File: src/rtl/cpu_pkg.sv
// Shared CPU control definitions: the sequencer state encoding and default
// sizing used by the sequencer, decode and debug/trace logic.
package cpu_pkg;

  typedef enum logic [2:0] {
    ST_IDLE  = 3'b000,
    ST_FETCH = 3'b001,
    ST_EXEC1 = 3'b010,
    ST_EXEC2 = 3'b011,
    ST_HALT  = 3'b100,
    ST_ERR   = 3'b101
  } state_e;

  localparam int unsigned ACK_TIMEOUT_DEFAULT = 15;
  localparam int unsigned CNT_WIDTH_DEFAULT   = 16;
  localparam int unsigned WAIT_WIDTH          = 8;

endpackage

File: src/rtl/cpu_sequencer_if.sv
// Bundle between the sequencer (master) and the decode/memory/datapath side (slave).
interface cpu_sequencer_if #(
  parameter int unsigned CNT_WIDTH = 16
);
  logic                 P;
  logic                 EXTRA;
  logic                 MEM_OP;
  logic                 HALT_REQ;
  logic                 MEM_ACK;
  logic                 MEM_REQ;
  logic                 FETCH;
  logic                 EXEC1;
  logic                 EXEC2;
  logic                 ADVANCE;
  logic                 STALL;
  logic                 HALTED;
  logic                 ERROR;
  logic [2:0]           STATE;
  logic [CNT_WIDTH-1:0] INSTR_CNT;

  modport master (
    input  P, EXTRA, MEM_OP, HALT_REQ, MEM_ACK,
    output MEM_REQ, FETCH, EXEC1, EXEC2, ADVANCE, STALL, HALTED, ERROR,
           STATE, INSTR_CNT
  );

  modport slave (
    output P, EXTRA, MEM_OP, HALT_REQ, MEM_ACK,
    input  MEM_REQ, FETCH, EXEC1, EXEC2, ADVANCE, STALL, HALTED, ERROR,
           STATE, INSTR_CNT
  );
endinterface

File: src/rtl/cpu_sequencer.sv
// CPU control sequencer: FETCH/EXEC1/EXEC2 phasing with memory handshake,
// run/stop, sticky halt, bus-timeout error and a retired-instruction counter.
module cpu_sequencer
  import cpu_pkg::*;
#(
  parameter int unsigned CNT_WIDTH   = CNT_WIDTH_DEFAULT,
  parameter int unsigned ACK_TIMEOUT = ACK_TIMEOUT_DEFAULT
) (
  input logic             CLK,
  input logic             RESET,
  cpu_sequencer_if.master bus
);

  localparam logic [WAIT_WIDTH-1:0] WAIT_LAST = WAIT_WIDTH'(ACK_TIMEOUT - 1);

  state_e                state_q, state_d;
  logic [WAIT_WIDTH-1:0] wait_q, wait_d;
  logic [CNT_WIDTH-1:0]  cnt_q, cnt_d;
  logic                  mem_req_s;
  logic                  stall_s;
  logic                  advance_s;
  logic                  retire_s;

  always_comb begin
    state_d   = state_q;
    mem_req_s = 1'b0;
    advance_s = 1'b0;
    retire_s  = 1'b0;
    case (state_q)
      ST_IDLE: begin
        if (bus.P) state_d = ST_FETCH;
        else       state_d = ST_IDLE;
      end
      ST_FETCH: begin
        mem_req_s = 1'b1;
        if (bus.MEM_ACK) begin
          advance_s = 1'b1;
          state_d   = ST_EXEC1;
        end else begin
          state_d   = ST_FETCH;
        end
      end
      ST_EXEC1: begin
        mem_req_s = bus.MEM_OP;
        if (!bus.MEM_OP || bus.MEM_ACK) begin
          advance_s = 1'b1;
          // Halt wins over EXTRA; a halting instruction still retires.
          if (bus.HALT_REQ) begin
            retire_s = 1'b1;
            state_d  = ST_HALT;
          end else if (bus.EXTRA) begin
            state_d  = ST_EXEC2;
          end else begin
            retire_s = 1'b1;
            state_d  = bus.P ? ST_FETCH : ST_IDLE;
          end
        end else begin
          state_d = ST_EXEC1;
        end
      end
      ST_EXEC2: begin
        advance_s = 1'b1;
        retire_s  = 1'b1;
        state_d   = bus.P ? ST_FETCH : ST_IDLE;
      end
      ST_HALT: state_d = ST_HALT;
      ST_ERR:  state_d = ST_ERR;
      default: state_d = ST_IDLE;
    endcase

    stall_s = mem_req_s & ~bus.MEM_ACK;
    // Not stalling means either no request or an ack that advanced the phase.
    if (stall_s) begin
      wait_d = wait_q + WAIT_WIDTH'(1);
      if (wait_q == WAIT_LAST) state_d = ST_ERR;
      else                     state_d = state_d;
    end else begin
      wait_d = '0;
    end

    if (retire_s) cnt_d = cnt_q + CNT_WIDTH'(1);
    else          cnt_d = cnt_q;
  end

  always_ff @(posedge CLK) begin
    if (RESET) begin
      state_q <= ST_IDLE;
      wait_q  <= '0;
      cnt_q   <= '0;
    end else begin
      state_q <= state_d;
      wait_q  <= wait_d;
      cnt_q   <= cnt_d;
    end
  end

  assign bus.MEM_REQ   = mem_req_s;
  assign bus.STALL     = stall_s;
  assign bus.ADVANCE   = advance_s;
  assign bus.FETCH     = (state_q == ST_FETCH);
  assign bus.EXEC1     = (state_q == ST_EXEC1);
  assign bus.EXEC2     = (state_q == ST_EXEC2);
  assign bus.HALTED    = (state_q == ST_HALT);
  assign bus.ERROR     = (state_q == ST_ERR);
  assign bus.STATE     = state_q;
  assign bus.INSTR_CNT = cnt_q;

endmodule
File: src/flat_wrapper.sv
// flat-port wrapper written by rule: the top's interface ports become plain ports
module cpu_sequencer_flat import cpu_pkg::*;
#(
  parameter int unsigned CNT_WIDTH   = CNT_WIDTH_DEFAULT,
  parameter int unsigned ACK_TIMEOUT = ACK_TIMEOUT_DEFAULT
)
  (CLK, RESET, bus_P, bus_EXTRA, bus_MEM_OP, bus_HALT_REQ, bus_MEM_ACK, bus_MEM_REQ, bus_FETCH, bus_EXEC1, bus_EXEC2, bus_ADVANCE, bus_STALL, bus_HALTED, bus_ERROR, bus_STATE, bus_INSTR_CNT);
  cpu_sequencer_if #(.CNT_WIDTH(CNT_WIDTH)) bus_i ();
  input logic CLK;
  input logic RESET;
  input wire logic [$bits(bus_i.P)-1:0] bus_P;
  input wire logic [$bits(bus_i.EXTRA)-1:0] bus_EXTRA;
  input wire logic [$bits(bus_i.MEM_OP)-1:0] bus_MEM_OP;
  input wire logic [$bits(bus_i.HALT_REQ)-1:0] bus_HALT_REQ;
  input wire logic [$bits(bus_i.MEM_ACK)-1:0] bus_MEM_ACK;
  output wire logic [$bits(bus_i.MEM_REQ)-1:0] bus_MEM_REQ;
  output wire logic [$bits(bus_i.FETCH)-1:0] bus_FETCH;
  output wire logic [$bits(bus_i.EXEC1)-1:0] bus_EXEC1;
  output wire logic [$bits(bus_i.EXEC2)-1:0] bus_EXEC2;
  output wire logic [$bits(bus_i.ADVANCE)-1:0] bus_ADVANCE;
  output wire logic [$bits(bus_i.STALL)-1:0] bus_STALL;
  output wire logic [$bits(bus_i.HALTED)-1:0] bus_HALTED;
  output wire logic [$bits(bus_i.ERROR)-1:0] bus_ERROR;
  output wire logic [$bits(bus_i.STATE)-1:0] bus_STATE;
  output wire logic [$bits(bus_i.INSTR_CNT)-1:0] bus_INSTR_CNT;
  assign bus_i.P = bus_P;
  assign bus_i.EXTRA = bus_EXTRA;
  assign bus_i.MEM_OP = bus_MEM_OP;
  assign bus_i.HALT_REQ = bus_HALT_REQ;
  assign bus_i.MEM_ACK = bus_MEM_ACK;
  assign bus_MEM_REQ = bus_i.MEM_REQ;
  assign bus_FETCH = bus_i.FETCH;
  assign bus_EXEC1 = bus_i.EXEC1;
  assign bus_EXEC2 = bus_i.EXEC2;
  assign bus_ADVANCE = bus_i.ADVANCE;
  assign bus_STALL = bus_i.STALL;
  assign bus_HALTED = bus_i.HALTED;
  assign bus_ERROR = bus_i.ERROR;
  assign bus_STATE = bus_i.STATE;
  assign bus_INSTR_CNT = bus_i.INSTR_CNT;
  cpu_sequencer #(.CNT_WIDTH(CNT_WIDTH), .ACK_TIMEOUT(ACK_TIMEOUT)) u_core (.CLK(CLK), .RESET(RESET), .bus(bus_i));
endmodule
File: config.mk
export PLATFORM = ihp-sg13g2
export DESIGN_NAME = cpu_sequencer_flat
export DESIGN_NICKNAME = d
export VERILOG_FILES = /design/src/rtl/cpu_pkg.sv /design/src/rtl/cpu_sequencer_if.sv /design/src/rtl/cpu_sequencer.sv /design/src/flat_wrapper.sv
export SDC_FILE = /design/constraint.sdc
export NUM_CORES = 1
export LEC_CHECK = 0
export ABC_AREA = 0
export BUFFER_PORTS_ARGS = -buffer_cell sg13g2_buf_1
export CORE_MARGIN = 30
export CORE_UTILIZATION = 55
export CTS_BUF_LIST = sg13g2_buf_16
export CTS_CLUSTER_SIZE = 5
export DETAILED_ROUTE_END_ITERATION = 7
export GPL_ROUTABILITY_DRIVEN = 0
export PLACE_DENSITY = 0.81
export SLEW_MARGIN = 25
export SYNTH_ARGS = -nofsm -noshare
export SYNTH_HDL_FRONTEND = slang
export SYNTH_SLANG_ARGS = --single-unit
File: constraint.sdc
create_clock -name CLK -period 1.6 [get_ports CLK]
set_clock_uncertainty 0.05 [all_clocks]
set_input_delay 0.32 -clock CLK [delete_from_list [all_inputs] [get_ports CLK]]
set_output_delay 0.32 -clock CLK [all_outputs]
set_load 0.01 [all_outputs]
## After elaboration in Yosys (flattened, before gate mapping)

Index checks and enable logic that the tools add are counted.
W data, S select, Z words.

| cells by class | value |
|---|---|
| order comparisons | 0 |
| bitwise operators | 3 |
| eq/ne operators | 6 |
| multiply operators | 0 |
| muxes and demuxes | 16 |
| divide/modulo/power cells | 0 |
| reductions and logical operators | 5 |
| shifts and indexed selects | 0 |
| add/subtract/negate cells | 2 |

Operators by type and width:

| cell | number |
|---|---|
| $add A16 B1 Y16 const B | 1 |
| $mux W3 | 5 |
| $pmux W3 S5 | 1 |
| $add A8 B1 Y8 const B | 1 |
| $eq A8 B4 Y1 const B | 1 |
| $eq A3 B2 Y1 const B | 2 |
| $eq A3 B3 Y1 const B | 2 |
| $mux W1 | 6 |
| $pmux W1 S2 | 2 |
| $reduce_or A2 Y1 | 2 |
| $eq A3 B1 Y1 const B | 1 |
| $logic_not A3 Y1 | 1 |
| $pmux W1 S3 | 1 |
| $mux W2 | 1 |
| $not A1 Y1 | 2 |
| $and A1 B1 Y1 | 1 |
| $logic_not A1 Y1 | 1 |
| $logic_or A1 B1 Y1 | 1 |

| storage, ports and cells | value |
|---|---|
| memories | 0 |
| word-level logic and storage cells | 35 |
| output and inout port bits | 27 |
| memory bits (writable) | 0 |
| flip-flop bits (word level) | 27 |
| memory bits (read-only) | 0 |
| bits in latches | 0 |

## Longest topological paths before layout

| logic depth | value |
|---|---|
| depth in word-level cells | 7 |
| gate-level depth with buffers | 6 |

## Least setup slack after synthesis

OpenSTA, ideal clock, no wires.

| timing | value |
|---|---|
| kind | flip-flop to flip-flop |
| start | register u_core.state_q[1], in the netlist u_core.bus.STATE[1] |
| end | register u_core.cnt_q[13], in the netlist u_core.bus.INSTR_CNT[13] |
| data required time | 1428 ps |
| slack | 280 ps |
| arrival time | 1148 ps |
| cell stages (with the launch flop) | 7 |
| path through | dfrbpq_1 buf_8 nor2b_2 nand4_1 buf_4 nor4_1 mux2_1 |

| on the way | value |
|---|---|
| longest elaborated chain between the ends | 2 |
| elaborated cells between the ends (all ways) | 3 |
| those cells by class | eq/ne (2); mux (1) |

Ends and longest elaborated chain:

| item | RTL line | source |
|---|---|---|
| start, declared | cpu_sequencer.sv:16 | `state_e state_q, state_d;` |
| start signal, assigned | cpu_sequencer.sv:91 | `state_q <= state_d;` |
| $eq A3 B2 Y1 | cpu_sequencer.sv:29 | `case (state_q)` |
| $pmux W1 S2 (*) | cpu_sequencer.sv:29 |  |
| end signal, assigned | cpu_sequencer.sv:93 | `cnt_q <= cnt_d;` |
| end, declared | cpu_sequencer.sv:18 | `logic [CNT_WIDTH-1:0] cnt_q, cnt_d;` |

Mark *: on every way between the ends. The rest lies on a longest branch, timed or not.
A chain may end at the register's enable or synchronous reset.

## Worst setup path in the final report

| timing | value |
|---|---|
| start | register u_core.state_q[1], in the netlist u_core.bus.STATE[1] |
| end | register u_core.cnt_q[6], in the netlist u_core.bus.INSTR_CNT[6] |

Same word-level chain as after synthesis.

==> run metrics <==
status=completed; Register Area=between 0.001 and 0.0015 mm2; HPWL after DPL=between 4000 and 5000 um; clock buffer count from CTS=5; global-route wire length before repair=7680 um; Final Util=0.684; Crit path largest cell delay=0.29 ns; distinct cell type count after synthesis=30; type of origin of the critical path=flip-flop; Leak=116 nW; Core Box Area=0.00514 mm2; CP Data Arrival Time=1.34 ns; WL Metal2=2930 um; Fmax=728 MHz; post-synth top area share=0.462; Tap Cells=0; RSZ-0062 raised after global routing=false; Hold Path Class=reg2reg; Reg2Reg Setup Slack=0.23 ns; Syn Inst Count=175; largest net degree at the start of global routing=9; Critical path origin=u_core.bus.STATE[1]; Antenna Cells=0; Antenna Nets Post-Route=0; pwr/cell area=roughly 470 mW/mm2; area leader, netlist=dfrbpq_1; #FFs+latches synth=27; vias in the first global route=approximately 1200; global route overflow=0; gr usage total=0.0395; Post-CTS Setup Bufs=0; mux contribution to synthesized area=0.0888; Tmin final=~1.4 ns; die height=between 100 and 150 um; post-synthesis compound-gate area fraction=0.0501; hold_buf cts=0; Sequential Power Share=0.561; Syn-to-layout area delta=22.8%; Mapped Area=between 0.002 and 0.003 mm2; CTS root buf=buf_16; synth warn=1; max-fanout violation count=0; DR DRC count=0; Synth Flop Type=dfrbpq_1; register area share after synthesis=0.462; Die ar.=0.0175 mm2; Switching Fraction=0.148; share of layout cells above drive strength 1=0.0285; hold_ws=0.271 ns; post-synthesis xor/xnor area fraction=0.0406; setup tns final=0 ns; Metal4 wire length=144 um; Critical Path Sink Type=flip-flop; Clock Latency Late Sink=0.13 ns; Hold Violations, Final=0; depth of the CTS H-tree=2; area of the multi-input gates=0.00140 mm2; Initial Util=0.557; initial drt markers=71; Critical Path End=u_core.bus.INSTR_CNT[6]; final period utilization=0.858; initial antenna violation count=0; Worst R2R End=u_core.bus.INSTR_CNT[6]; Syn Area/Cell=16.4 um2; Comb pwr share=0.051; input/output buffers=33; clock slew at reported path FFs=0.02 ns; Worst Reg-to-Reg Cells=5; Crit Path Class=reg2reg; slowest cell on the critical path=nand4_1; Top-Level Pins=34; CTS sink count=27; final net count=between 200 and 300; largest cells by area after synthesis=dfrbpq_1 46%, mux2_1 8.9%, nor2_1 7.6%; switching power=246 uW; Worst-Margin Slew=0.282 ns; largest family of logic cells by synthesized area=simple AND/OR/NAND/NOR gates; Vias/cell=5.35; Max Cap Viol=0; CTS Buffer Depth=2; Slew Limit Fails=0; CTS tree=built; simple-gate area share of the yosys netlist=0.309; Worst Path Max Fanout=6; Clock Power Share=0.389; Final setup violation count=0; Int Pwr=approximately 1.4 mW; final wirelength=5010 um; overall power=1.66 mW; number of core rows=19; worst path cell trace=nor2b_2 -> nand4_1 -> buf_1 -> nor4_1 -> mux2_1; FILL cells=267; Avg WL per Cell=20.4 um; Metal3 WL=1940 um; reg-to-reg startpoint=u_core.bus.STATE[1]; total number of vias=1315; drt first pass iters=4; placed cell count=240; Final Non-Filler Cells=between 200 and 250; Slew HR=0.887; cts repair resizes=0; VDD IR max=~6.8 mV; WP data required=1.57 ns; Die W=132 um
power groups by stage:
stage               clock [mW]  combinational (mW)  sequential [mW]
floorplan                    0              0.0597            0.935
detailed placement           0              0.0824            0.936
CTS                      0.658              0.0832            0.929
global route             0.680              0.0939            0.929
global placement             0              0.0814            0.935
finish                   0.644              0.0838            0.929
how the worst min path moves through the flow:
stage,from,depth (start not counted),slack (ns),to
finish,u_core.wait_q[0],1,0.27,u_core.wait_q[0]
global route,u_core.wait_q[0],1,0.28,u_core.wait_q[0]
CTS,u_core.wait_q[0],1,0.27,u_core.wait_q[0]
detailed placement,u_core.wait_q[0],1,0.27,u_core.wait_q[0]
global placement,u_core.wait_q[0],1,0.27,u_core.wait_q[0]
floorplan,u_core.wait_q[0],1,0.24,u_core.wait_q[0]
per-layer routing:
layer	part of all wire	global-route usage
Metal2	0.58	0.107
Metal4	0.029	0
Metal3	0.39	0.0571
Metal5	0	0
final cells by class:
type,count,share of cell area
clock buffer,5,0.0646
tie,27,0.0558
multi-input combinational,135,0.398
timing repair buffer,47,0.0971
inverter,4,0.00620
clock inverter,1,0.00155
sequential,27,0.377
sequential cells by signal, summed over array words and instances, names as in the netlist:
signal	cells
u_core.bus.INSTR_CNT	16
u_core.wait_q	8
u_core.bus.STATE	3
per-stage QoR:
stage               area, um2  worst slack, ns
floorplan                3050            0.280
global placement         3280            0.261
detailed placement       3280            0.249
CTS                      3510            0.234
global route             3510            0.166
finish                   3510            0.227
Yosys cell counts, types with 2 or more instances:
| cell | instances |
|---|---|
| nor2_1 | 30 |
| dfrbpq_1 | 27 |
| nor2b_1 | 15 |
| mux2_1 | 14 |
| a21oi_1 | 10 |
| nor4_1 | 9 |
| nor3_1 | 8 |
| nand2_1 | 7 |
| nand2b_1 | 6 |
| nand4_1 | 6 |
| xor2_1 | 5 |
| and2_1 | 4 |
| inv_1 | 4 |
| nand3_1 | 4 |
| and4_1 | 3 |
| o21ai_1 | 3 |
| xnor2_1 | 3 |
| buf_1 | 2 |
| buf_4 | 2 |
| dlygate4sd2_1 | 2 |
| nand3b_1 | 2 |
kinds of logic after synthesis:
group,Yosys count
simple gates,98
other cells,1
xor+xnor,8
buf+inv,12
flops,27
compound gates,15
mux,14
cells in the final DEF (no fill, tap or decap), types with 4 or more instances in the layout:
| master | n |
|---|---|
| tiehi | 27 |
| nor2b_1 | 15 |
| nor4_1 | 9 |
| nand2_1 | 7 |
| nand3_1 | 4 |
| mux2_1 | 14 |
| dfrbpq_1 | 27 |
| buf_1 | 47 |
| buf_16 | 5 |
| inv_1 | 5 |
| nand4_1 | 6 |
| nand2b_1 | 6 |
| nor3_1 | 8 |
| xor2_1 | 5 |
| nor2_1 | 30 |
| and2_1 | 4 |
| a21oi_1 | 10 |
worst max-delay path: cells and delay by family (launching register included):
kind	cells	cell delay, ns
DFF	1	0.19
buffers and inverters	1	0.18
and+or+nand+nor	3	0.64
muxes	1	0.20
(Power assumes the default switching activity.)
